## src/rtl/mouse_bus_interface.sv

```systemverilog
// Event FIFO for mouse transceiver updates, exposed as a six-register window on the
// 8-bit processor bus. A level interrupt flags new events when enabled.
module mouse_bus_interface #(
  parameter logic [7:0] BASE_ADDR    = 8'hA0,
  parameter int         DEPTH        = 4,
  parameter logic       IRQ_EN_RESET = 1'b0
) (
  input  logic       CLK,
  input  logic       RESET,
  input  logic [3:0] MOUSE_STATUS,
  input  logic [7:0] MOUSE_X,
  input  logic [7:0] MOUSE_Y,
  input  logic [7:0] MOUSE_SCROLL,
  input  logic       MOUSE_UPDATE,
  input  logic [7:0] BUS_ADDR,
  input  logic [7:0] BUS_DATA_IN,
  input  logic       BUS_WE,
  input  logic       BUS_RE,
  output logic [7:0] BUS_DATA_OUT,
  output logic       BUS_DATA_OE,
  output logic       BUS_INTERRUPT_RAISE,
  input  logic       BUS_INTERRUPT_ACK
);
  localparam int AW = $clog2(DEPTH);
  localparam int CW = AW + 1;

  logic [27:0]   fifo_mem [DEPTH];
  logic [AW-1:0] wr_ptr_reg, rd_ptr_reg;
  logic [CW-1:0] count_reg, count_next;
  logic          overflow_reg, overflow_next;
  logic          irq_en_reg, irq_en_next;
  logic          raise_reg, raise_next;
  logic [7:0]    data_out_reg;
  logic          oe_reg;

  logic [5:0]    sel;
  logic          in_window, empty, full, do_push, do_pop, ctrl_wr;
  logic [27:0]   head;
  logic [7:0]    rd_data;
  logic [5:0]    data_in_unused;

  // One-hot decode of the register window, one comparator per register.
  genvar gi;
  generate
    for (gi = 0; gi < 6; gi++) begin : g_decode
      assign sel[gi] = (BUS_ADDR == BASE_ADDR + 8'(gi));
    end
  endgenerate

  assign in_window      = |sel;
  assign data_in_unused = BUS_DATA_IN[7:2];
  assign empty          = (count_reg == '0);
  assign full           = (count_reg == CW'(DEPTH));
  assign do_pop         = BUS_WE && sel[4] && !empty;
  // A pop in the same cycle frees the slot a full FIFO would otherwise refuse.
  assign do_push        = MOUSE_UPDATE && (!full || do_pop);
  assign ctrl_wr        = BUS_WE && sel[5];
  assign head           = empty ? 28'd0 : fifo_mem[rd_ptr_reg];

  always_ff @(posedge CLK) begin
    if (RESET && do_push)
      fifo_mem[wr_ptr_reg] <= {MOUSE_STATUS, MOUSE_X, MOUSE_Y, MOUSE_SCROLL};
  end

  always_comb begin
    count_next = count_reg;
    if (do_push && !do_pop)
      count_next = count_reg + CW'(1);
    else if (do_pop && !do_push)
      count_next = count_reg - CW'(1);
  end

  always_comb begin
    overflow_next = overflow_reg;
    if (MOUSE_UPDATE && full && !do_pop)
      overflow_next = 1'b1;
    else if (ctrl_wr && BUS_DATA_IN[1])
      overflow_next = 1'b0;
  end

  always_comb begin
    irq_en_next = ctrl_wr ? BUS_DATA_IN[0] : irq_en_reg;
    // A push outranks a same-cycle acknowledge; enabling with events pending re-raises.
    raise_next  = irq_en_next &&
                  (do_push ||
                   (ctrl_wr && !irq_en_reg && BUS_DATA_IN[0] && !empty) ||
                   (raise_reg && !BUS_INTERRUPT_ACK));
  end

  always_comb begin
    rd_data = 8'd0;
    if (sel[0]) rd_data = {4'b0, head[27:24]};
    if (sel[1]) rd_data = head[23:16];
    if (sel[2]) rd_data = head[15:8];
    if (sel[3]) rd_data = head[7:0];
    if (sel[4]) rd_data = {overflow_reg, irq_en_reg, 1'b0, 5'(count_reg)};
    if (sel[5]) rd_data = {7'b0, irq_en_reg};
  end

  always_ff @(posedge CLK) begin
    if (!RESET) begin
      wr_ptr_reg   <= '0;
      rd_ptr_reg   <= '0;
      count_reg    <= '0;
      overflow_reg <= 1'b0;
      irq_en_reg   <= IRQ_EN_RESET;
      raise_reg    <= 1'b0;
      data_out_reg <= 8'd0;
      oe_reg       <= 1'b0;
    end else begin
      if (do_push) wr_ptr_reg <= wr_ptr_reg + AW'(1);
      if (do_pop)  rd_ptr_reg <= rd_ptr_reg + AW'(1);
      count_reg    <= count_next;
      overflow_reg <= overflow_next;
      irq_en_reg   <= irq_en_next;
      raise_reg    <= raise_next;
      oe_reg       <= BUS_RE && in_window;
      data_out_reg <= (BUS_RE && in_window) ? rd_data : 8'd0;
    end
  end

  assign BUS_DATA_OUT        = data_out_reg;
  assign BUS_DATA_OE         = oe_reg;
  assign BUS_INTERRUPT_RAISE = raise_reg;

endmodule

```

## config.mk

```make
export PLATFORM = asap7
export DESIGN_NAME = mouse_bus_interface
export DESIGN_NICKNAME = d
export VERILOG_FILES = /design/src/rtl/mouse_bus_interface.sv
export SDC_FILE = /design/constraint.sdc
export NUM_CORES = 1
export LEC_CHECK = 0
export ABC_CLOCK_PERIOD_IN_PS = 335
export BUFFER_PORTS_ARGS = -buffer_cell BUFx3_ASAP7_75t_R
export CAP_MARGIN = 10
export CORE_ASPECT_RATIO = 1.2
export CORE_UTILIZATION = 35
export CORNER = BC
export CTS_BUF_LIST = BUFx8_ASAP7_75t_R BUFx16f_ASAP7_75t_R
export DETAILED_ROUTE_END_ITERATION = 10
export SLEW_MARGIN = 20
export SYNTH_ARGS = -nofsm -noshare
export SYNTH_HDL_FRONTEND = slang
export SYNTH_SLANG_ARGS = --single-unit
```

## constraint.sdc

```tcl
# times in ps, capacitances in fF
create_clock -name CLK -period 335 [get_ports CLK]
set_clock_uncertainty 20 [all_clocks]
set_input_delay 83.75 -clock CLK [delete_from_list [all_inputs] [get_ports CLK]]
set_output_delay 83.75 -clock CLK [all_outputs]
set_load 5 [all_outputs]
```

==> results of run 1 <==
-- critical path: stages, from the launching register on --
cell and delay, ps:
DFFHQNx2 45, BUFx24 24, OA211x2 56, AO21x1 18, OA33x2 26, AO32x1 22
-- per-layer routing --
metal  wire [µm]  part of all wire
M2           843              0.41
M3          1020              0.50
M4           150             0.073
M5            44             0.021
M6             0                 0
M7             0                 0
-- final timing paths --
path	depth (start not counted)	endpoint	slack, ps	startpoint
max	5	BUS_DATA_OUT[2]	52	register
min	2	fifo_mem[1][15]	25	fifo_mem[1][15]
max reg2reg	5	BUS_DATA_OUT[2]	52	register
min reg2reg	2	fifo_mem[1][15]	25	fifo_mem[1][15]
-- cell usage in the layout, fill, tap and decap left out, types with 2 or more instances in the layout --
cell type,netlist,layout
NAND2x1,60,60
OA33x2,8,8
BUFx16f,0,19
OA211x2,58,58
BUFx8,0,5
INVx3,0,2
NAND2x2,4,4
AO21x2,15,15
DFFHQNx1,133,132
OR3x1,39,39
AND4x1,5,5
OR2x2,4,4
AO32x1,6,5
AND2x2,10,10
INVx2,0,3
NOR2x1,9,9
OA21x2,33,33
BUFx3,4,63
OR4x1,3,3
AND3x1,93,93
INVx1,138,141
AO21x1,91,91
-- through the flow --
stage	util	cells	area [µm²]	setup slack (ps)	hold slack [ps]
2_1_floorplan	-	778	93.2	76.8	23.6
3_3_place_gp	0.377	915	98.1	41.1	24.5
3_5_place_dp	0.377	915	98.1	42.5	24.5
4_1_cts	0.405	947	106	88.0	25.0
5_1_grt	0.405	947	106	60.0	25.0
6_report	0.405	947	106	52.4	25.1
-- layout make-up --
type / instances / area (µm²) / area share
flip-flops and latches: 133 / 38.8 / 0.368
inverters: 138 / 6.04 / 0.0572
well taps: 130 / 3.79 / 0.0359
repair buffers: 65 / 6.09 / 0.0577
multi-input cells: 449 / 43.4 / 0.411
clock inverters: 8 / 0.452 / 0.00428
clock buffers: 24 / 6.97 / 0.0660
-- cell families after synthesis --
kind of cell,Yosys count
compound gates,215
flops,133
xor+xnor,2
simple gates,232
buf+inv,196
-- power by group --
part / switching, mW / internal (mW) / total, mW
Clock: 0.282 / 0.595 / 0.877
Sequential: 0.0796 / 0.887 / 0.966
Combinational: 0.190 / 0.245 / 0.436
==> run summary, run 1 <==
============================================================================================
Maximum buffer depth of the clock tree                                                     2
Adder-cell share of the synthesized area                                                   0
CP Capture Type                                                                     register
Gr busiest metal                                                                          M2
Effective utilization at floorplan                                                     0.358
Fin. Hold Viols                                                                            0
Number of different library cells in the post-synthesis netlist                           33
Via count of the first global-routing pass                                              6000
Remaining DRCs                                                                             0
Final critical-path share of the clock period                                          0.843
Worst Path Max Fanout                                                                    112
Synth Net Count                                                                          828
Clock latency on the worst-skew pair                                                   58 ps
Critical path launch point type                                                     register
Count of antenna diodes in the layout                                                      0
Number of placement rows                                                                  65
Remaining number of nets flagged by the antenna check after routing                        0
Yosys reg bits                                                                           133
Post-synthesis compound-gate area fraction                                             0.236
PwrDens                                                                         21600 nW/µm²
Area of the die                                                                      336 µm²
Average size of a mapped cell                                                      0.120 µm²
Total setup buffers inserted after CTS                                                     0
# resized after CTS                                                                        0
Total routing resource utilization after global routing                               0.0762
Maximum Capacitance Violations                                                             0
Finish-stage setup viols                                                                   0
Arrival time at the worst endpoint                                                    316 ps
Total detailed-routing wirelength                                                    2.06 mm
Post-detail-place hpwl                                                               1.22 mm
Synth async-reset ratio                                                                    0
Prevailing post-synth register cell                                                 DFFHQNx1
Placer Congestion                                                                      0.521
Number of search-and-repair iterations in the first detailed-routing pass                  5
Routed via count divided by cell count                                                  6.92
Leading cell types by count after synthesis                                     INVx1, DFFHQNx1, AND3x1
Main combinational cell family by area after synthesis                          compound AO/OA/AOI/OAI gates
Number of max-slew violations in the final report                                          0
Type of the worst setup path                                                         reg2reg
Synth top area share                                                                   0.416
Headroom to the max-slew limit                                                         0.347
Run status                                                                      complete, no violations
Number of fill cells in the layout                                                      1365
GR M4 Demand/Resource                                                                 0.0218
Cell type contributing the most total cell area after synthesis                     DFFHQNx1
Clock tree from TritonCTS                                                              built
Fraction of layout cells with a size suffix above 1                                    0.284
F_max                                                                               3.54 GHz
First-iteration detailed-routing DRC count                                               187
Ports                                                                                     60
DIE WIDTH                                                                            16.9 µm
Unrepaired setup endpoints after global routing                                        false
Mapped Cells                                                                             778
Post-synthesis cell area                                                            93.2 µm²
Reg clk slew, reported paths                                                           10 ps
Basic-gate share of the synthesized area counting and, or, nand and nor cells          0.226
Global-route wire length before repair                                               3.17 mm
Post-CTS Hold Buffers                                                                      0
PnR Total Power                                                                      2.28 mW
Min Tclk post-route                                                                   283 ps
Synthesized-area fraction occupied by xor and xnor cells                             0.00344
Max FFs per register                                                                     112
Count of H-tree levels built during CTS                                                    4
CTS buffer count                                                                          17
Global routing usage on M3                                                             0.156
Clock Sink Count                                                                         133
GRT M2 Usage                                                                           0.173
Transition time of the tightest slew-check pin                                        209 ps
Per-cell routed wire length                                                          2.17 µm
Port Buf Inserts                                                                          53
Die Height                                                                           19.9 µm
Final TNS setup                                                                         0 ps
Data required, critical path                                                          368 ps
Via count of the routed design                                                          6554
Floorplan core area                                                                  261 µm²
Hold Crit Class                                                                      reg2reg
Area growth from synthesis to layout                                                   13.2%
Sequential fraction of the synthesis area                                              0.416
Final nets                                                                               854
Synth top area cells                                                            DFFHQNx1, AND3x1, AO21x1, OA211x2, INVx1
Clock Tree Root                                                                        BUFx8
Warnings, synthesis                                                                        1
Leakage dissipation                                                                  67.0 nW
Most frequently used cell type in the post-synthesis netlist                           INVx1
Maximum number of pins on one net before global-route repair                             113
Total gr overflow                                                                          0
Maximum resistive drop on vdd                                                      0.00686 V
============================================================================================
Note: power is estimated with default switching activity, not from simulation.
==> run 2: changes to the inputs <==
--- a/config.mk
+++ b/config.mk
@@ -5,7 +5,7 @@
 export SDC_FILE = /design/constraint.sdc
 export NUM_CORES = 1
 export LEC_CHECK = 0
-export ABC_CLOCK_PERIOD_IN_PS = 335
+export ABC_CLOCK_PERIOD_IN_PS = 247
 export BUFFER_PORTS_ARGS = -buffer_cell BUFx3_ASAP7_75t_R
 export CAP_MARGIN = 10
 export CORE_ASPECT_RATIO = 1.2
==> constraint.sdc (replaced) <==
# times in ps, capacitances in fF
create_clock -name CLK -period 247 [get_ports CLK]
set_clock_uncertainty 20 [all_clocks]
set_input_delay 61.75 -clock CLK [delete_from_list [all_inputs] [get_ports CLK]]
set_output_delay 61.75 -clock CLK [all_outputs]
set_load 5 [all_outputs]
==> run 2 against run 1 <==
  * The flow now finishes with violations (negative hold slack)
  * Non-clock buffer count increased by 55
  * Combinational power is 43% higher
  * Count of clock-buffer cells in the layout shrank 2
  * Critical path depth is the same
  * Design area rose by 6.0%
  * Maximum frequency is 18% higher
  * Clock power rose by 41%
  * Total power rose by 39%
  * Sequential power rose by 36%
  * Critical endpoint is now BUS_DATA_OUT[6]
  * Largest cell class unchanged
  * Largest power group unchanged
==> run summary, run 2 (synthesis results as in run 1) <==
========================================================================================
Routed via count divided by cell count                                              6.84
Total gr overflow                                                                      0
Count of H-tree levels built during CTS                                                4
Area growth from synthesis to layout                                               20.0%
Final critical-path share of the clock period                                      0.970
Number of search-and-repair iterations in the first detailed-routing pass              3
CTS buffer count                                                                      17
Remaining DRCs                                                                         0
Global-route wire length before repair                                           3.24 mm
Unrepaired setup endpoints after global routing                                    false
Per-cell routed wire length                                                      2.11 µm
Via count of the routed design                                                      6849
Area of the die                                                                  336 µm²
Leakage dissipation                                                              74.2 nW
CP Capture Type                                                                 register
Via count of the first global-routing pass                                          6123
Port Buf Inserts                                                                      53
Maximum Capacitance Violations                                                         0
Headroom to the max-slew limit                                                     0.566
Final nets                                                                           909
Floorplan core area                                                              261 µm²
Min Tclk post-route                                                               240 ps
Post-detail-place hpwl                                                           1.39 mm
Placer Congestion                                                                  0.555
Finish-stage setup viols                                                               0
First-iteration detailed-routing DRC count                                           143
Clock Tree Root                                                                    BUFx8
Count of antenna diodes in the layout                                                  0
PwrDens                                                                     28300 nW/µm²
Arrival time at the worst endpoint                                                278 ps
Remaining number of nets flagged by the antenna check after routing                    0
Type of the worst setup path                                                     reg2reg
Worst Path Max Fanout                                                                 80
Sequential cell area in the final layout                                        38.8 µm²
Clock latency on the worst-skew pair                                               68 ps
Fraction of layout cells with a size suffix above 1                                0.331
DIE WIDTH                                                                        16.9 µm
Violations in the final reports                                             negative hold slack
Net Switching                                                                   0.801 mW
Total setup buffers inserted after CTS                                                 0
Ports                                                                                 60
Most frequent cells in the layout                                           INVx1, DFFHQNx1, AND3x1
Fin. Hold Viols                                                                        1
Part of the power in the clock network                                             0.391
Total detailed-routing wirelength                                                2.12 mm
Maximum number of pins on one net before global-route repair                          81
Effective utilization at floorplan                                                 0.358
Clock tree from TritonCTS                                                          built
Proportion of total power due to net switching                                     0.252
Hold Crit Class                                                                   in2reg
Run status                                                                  complete, but fails checks
Relative contribution of combinational cells to total power                        0.197
PnR Total Power                                                                  3.17 mW
Setup WS pre-CTS                                                                -3.56 ps
Reg clk slew, reported paths                                                       11 ps
Number of fill cells in the layout                                                  1319
Most common library cell in the layout ignoring fill and taps                      INVx1
Final worst setup slack                                                          7.45 ps
Maximum buffer depth of the clock tree                                                 2
Maximum resistive drop on vdd                                                  0.00835 V
Critical path launch point type                                                 register
Register share of total power                                                      0.412
Multi-input gate area in the final layout                                       43.4 µm²
F_max                                                                           4.17 GHz
Data required, critical path                                                      285 ps
Number of placement rows                                                              65
Clock Sink Count                                                                     133
Die Height                                                                       19.9 µm
Max FFs per register                                                                 112
Worst hold slack                                                                -1.63 ps
Transition time of the tightest slew-check pin                                    139 ps
Internal Dissipation                                                             2.37 mW
Total routing resource utilization after global routing                           0.0783
Number of max-slew violations in the final report                                      0
========================================================================================
run 2: worst paths after layout:
path	depth (start not counted)	from	slack, ps	end
worst max-delay path	5	register	7	BUS_DATA_OUT[6]
worst min-delay path	3	MOUSE_X[2]	-2	fifo_mem[1][18]
worst max register to register	5	register	7	BUS_DATA_OUT[6]
worst min register to register	2	fifo_mem[1][12]	25	fifo_mem[1][12]
run 2: repair_timing:
item | CTS | global route
endpoints found under the hold margin | 0 | 16
gates resized for setup | 0 | 0
hold buffers | 0 | 10
run 2: critical path, cell delays in order (launching register included):
cell and delay, ps:
DFFHQNx2 49, BUFx24 25, OA211x2 47, AO21x1 18
AO21x1 15, AO32x1 25
run 2: routing by layer:
metal  up-vias  global-route usage  wire length [µm]
M5           0              0.0242                56
M6           0                   0                 0
M1        2780                   -                 -
M3         313               0.160              1040
M2        3708               0.176               865
M7           -                   0                 0
M4          48              0.0197               156
run 2: final cells by class:
class	instances	share of cell area
Inverter	138	0.0539
Timing Repair Buffer	120	0.107
Clock buffer	22	0.0604
Clock inverter	10	0.0100
Sequential cell	133	0.347
Multi-Input combinational cell	449	0.388
Tap cell	130	0.0339
run 2: metrics by stage:
stage,instance area (µm²),cells,setup TNS [ps],utilization
2_1_floorplan,93.2,778,0,-
3_3_place_gp,103,960,-12.6,0.396
3_5_place_dp,103,960,-21.2,0.396
4_1_cts,111,992,0,0.427
5_1_grt,112,1002,0,0.429
6_report,112,1002,0,0.429
run 2: power groups by stage:
stage	clock (mW)	combinational, mW	sequential, mW
finish	1.24	0.624	1.31
global placement	0	0.613	1.33
CTS	1.24	0.620	1.31
global route	1.28	0.656	1.32
floorplan	0	0.526	1.32
detailed placement	0	0.615	1.33
==> run 3: changes to the inputs <==
==> constraint.sdc (replaced) <==
# times in ps, capacitances in fF
create_clock -name CLK -period 247 [get_ports CLK]
set_clock_uncertainty 20 [all_clocks]
set_input_delay 49.4 -clock CLK [delete_from_list [all_inputs] [get_ports CLK]]
set_output_delay 49.4 -clock CLK [all_outputs]
set_load 5 [all_outputs]
==> run 3 against run 2 <==
  * The flow now finishes without violations
  * Critical path depth unchanged
  * Core utilization about the same
  * Setup slack got worse by 4.0 ps
  * Via count decreased by 1.9%
  * Register-to-register slack got worse by 4 ps
  * First-iteration DRC count decreased by 6.3%
  * Global-route usage decreased by 0.15 points
  * Non-clock buffer count increased by 6
  * Hold slack improved by 4.2 ps
  * Routed wire length unchanged
  * Total power increased by 1.8%
==> run summary, run 3 (synthesis results as in run 1) <==
========================================================================================
Placer Congestion                                                                  0.542
Transition time of the tightest slew-check pin                                    129 ps
Min Tclk post-route                                                               244 ps
Ports                                                                                 60
Finish-stage setup viols                                                               0
Remaining number of nets flagged by the antenna check after routing                    0
Count of H-tree levels built during CTS                                                4
Clock tree from TritonCTS                                                          built
Final critical-path share of the clock period                                      0.986
Final TNS setup                                                                     0 ps
Maximum number of pins on one net before global-route repair                          80
Total routing resource utilization after global routing                           0.0768
Most frequent cells in the layout                                           INVx1, DFFHQNx1, AND3x1
Buffering stage count on the worst path with inverters included                        1
Critical path launch point type                                                 register
Type of the worst setup path                                                     reg2reg
Per-cell routed wire length                                                      2.10 µm
Setup WS pre-CTS                                                                 10.1 ps
Register share of total power                                                      0.405
Total setup buffers inserted after CTS                                                 0
Number of fill cells in the layout                                                  1339
Global-route wire length before repair                                           3.18 mm
Part of the power in the clock network                                             0.403
Number of max-slew violations in the final report                                      0
Headroom to the max-slew limit                                                     0.596
Hold Crit Class                                                                   in2reg
Number of search-and-repair iterations in the first detailed-routing pass              4
Most common library cell in the layout ignoring fill and taps                      INVx1
Post-CTS Hold Buffers                                                                 34
Unrepaired setup endpoints after global routing                                    false
Net Switching                                                                   0.799 mW
Worst Path Max Fanout                                                                 79
DIE WIDTH                                                                        16.9 µm
Max FFs per register                                                                 112
Clock Tree Root                                                                    BUFx8
Die Height                                                                       19.9 µm
Arrival time at the worst endpoint                                                277 ps
Clock latency on the worst-skew pair                                               62 ps
F_max                                                                           4.11 GHz
Clock Sink Count                                                                     133
Final worst setup slack                                                          3.46 ps
Critical path's slowest cell                                                    DFFHQNx2
PwrDens                                                                     28800 nW/µm²
Largest delay contributor family on the critical path                       compound AO/OA/AOI/OAI gates
Total detailed-routing wirelength                                                2.12 mm
Routed via count divided by cell count                                              6.66
CTS buffer count                                                                      17
Internal reg-to-reg setup slack                                                     3 ps
Multi-input gate area in the final layout                                       43.4 µm²
Effective utilization at floorplan                                                 0.358
Proportion of total power due to net switching                                     0.248
Number of placement rows                                                              65
# resized after CTS                                                                    0
Area of the die                                                                  336 µm²
Leakage dissipation                                                              73.6 nW
Maximum Capacitance Violations                                                         0
Run status                                                                  complete, no violations
Sequential cell area in the final layout                                        38.8 µm²
Post-detail-place hpwl                                                           1.36 mm
Maximum resistive drop on vdd                                                  0.00848 V
Finished Core Util                                                                 0.430
Total gr overflow                                                                      0
Area growth from synthesis to layout                                               20.1%
Fin. Hold Viols                                                                        0
Relative contribution of combinational cells to total power                        0.192
Via count of the routed design                                                      6718
Remaining DRCs                                                                         0
First-iteration detailed-routing DRC count                                           134
Internal Dissipation                                                             2.43 mW
Slowest stage delay, CP                                                            49 ps
Count of antenna diodes in the layout                                                  0
Via count of the first global-routing pass                                          6087
Port Buf Inserts                                                                      53
Critical-path cell list                                                     BUFx24 -> OA211x2 -> OR3x1 -> AND3x1 -> AO32x1
CP Capture Type                                                                 register
Floorplan core area                                                              261 µm²
Data required, critical path                                                      281 ps
Final nets                                                                           915
Reg clk slew, reported paths                                                       11 ps
Fraction of layout cells with a size suffix above 1                                0.336
Maximum buffer depth of the clock tree                                                 2
========================================================================================
[run 3: cell type report]
class,count,area share
Sequential cell,133,0.347
Tap cell,130,0.0339
Inverter,138,0.0539
Multi-Input combinational cell,449,0.388
Clock inverter,8,0.00677
Timing Repair Buffer,126,0.105
Clock buffer,24,0.0662
[run 3: path summary, 6_finish.rpt]
check | startpoint | end | cells past startpoint
max | register | BUS_DATA_OUT[0] | 5
min | BUS_RE | BUS_DATA_OUT[0] | 3
min reg2reg | fifo_mem[1][19] | fifo_mem[1][19] | 2
max reg2reg | register | BUS_DATA_OUT[0] | 5
[run 3: metal layers]
layer  routed length, µm  share of wire  track usage  vias up
M1                     -              -            -     2792
M2                   818           0.39        0.167     3596
M3                  1080           0.51        0.164      291
M4                   174          0.082       0.0213       39
M5                    46          0.022       0.0185        0
M6                     0              0            0        0
M7                     0              0            0        -
[run 3: per-stage QoR]
step	cell area [µm²]	cells	power (mW)	hold WS, ps
after global routing	112	1008	3.31	0.713
final	112	1008	3.23	2.57
after detailed placement	101	942	1.94	24.5
after global placement	101	942	1.93	24.5
after CTS	112	1008	3.24	0.306
after floorplan	93.2	778	1.85	23.6
[run 3: power by group through the flow]
| stage | Clock (mW) | Combinational, mW | Sequential (mW) |
|---|---|---|---|
| floorplan | 0 | 0.526 | 1.32 |
| global placement | 0 | 0.603 | 1.33 |
| detailed placement | 0 | 0.605 | 1.33 |
| CTS | 1.31 | 0.622 | 1.31 |
| global route | 1.34 | 0.652 | 1.32 |
| finish | 1.30 | 0.621 | 1.31 |
[run 3: worst register-to-register path, stage by stage (launching register included)]
cell and delay [ps]:
DFFHQNx2 49, BUFx24 26, OA211x2 82, OR3x1 23, AND3x1 14, AO32x1 21
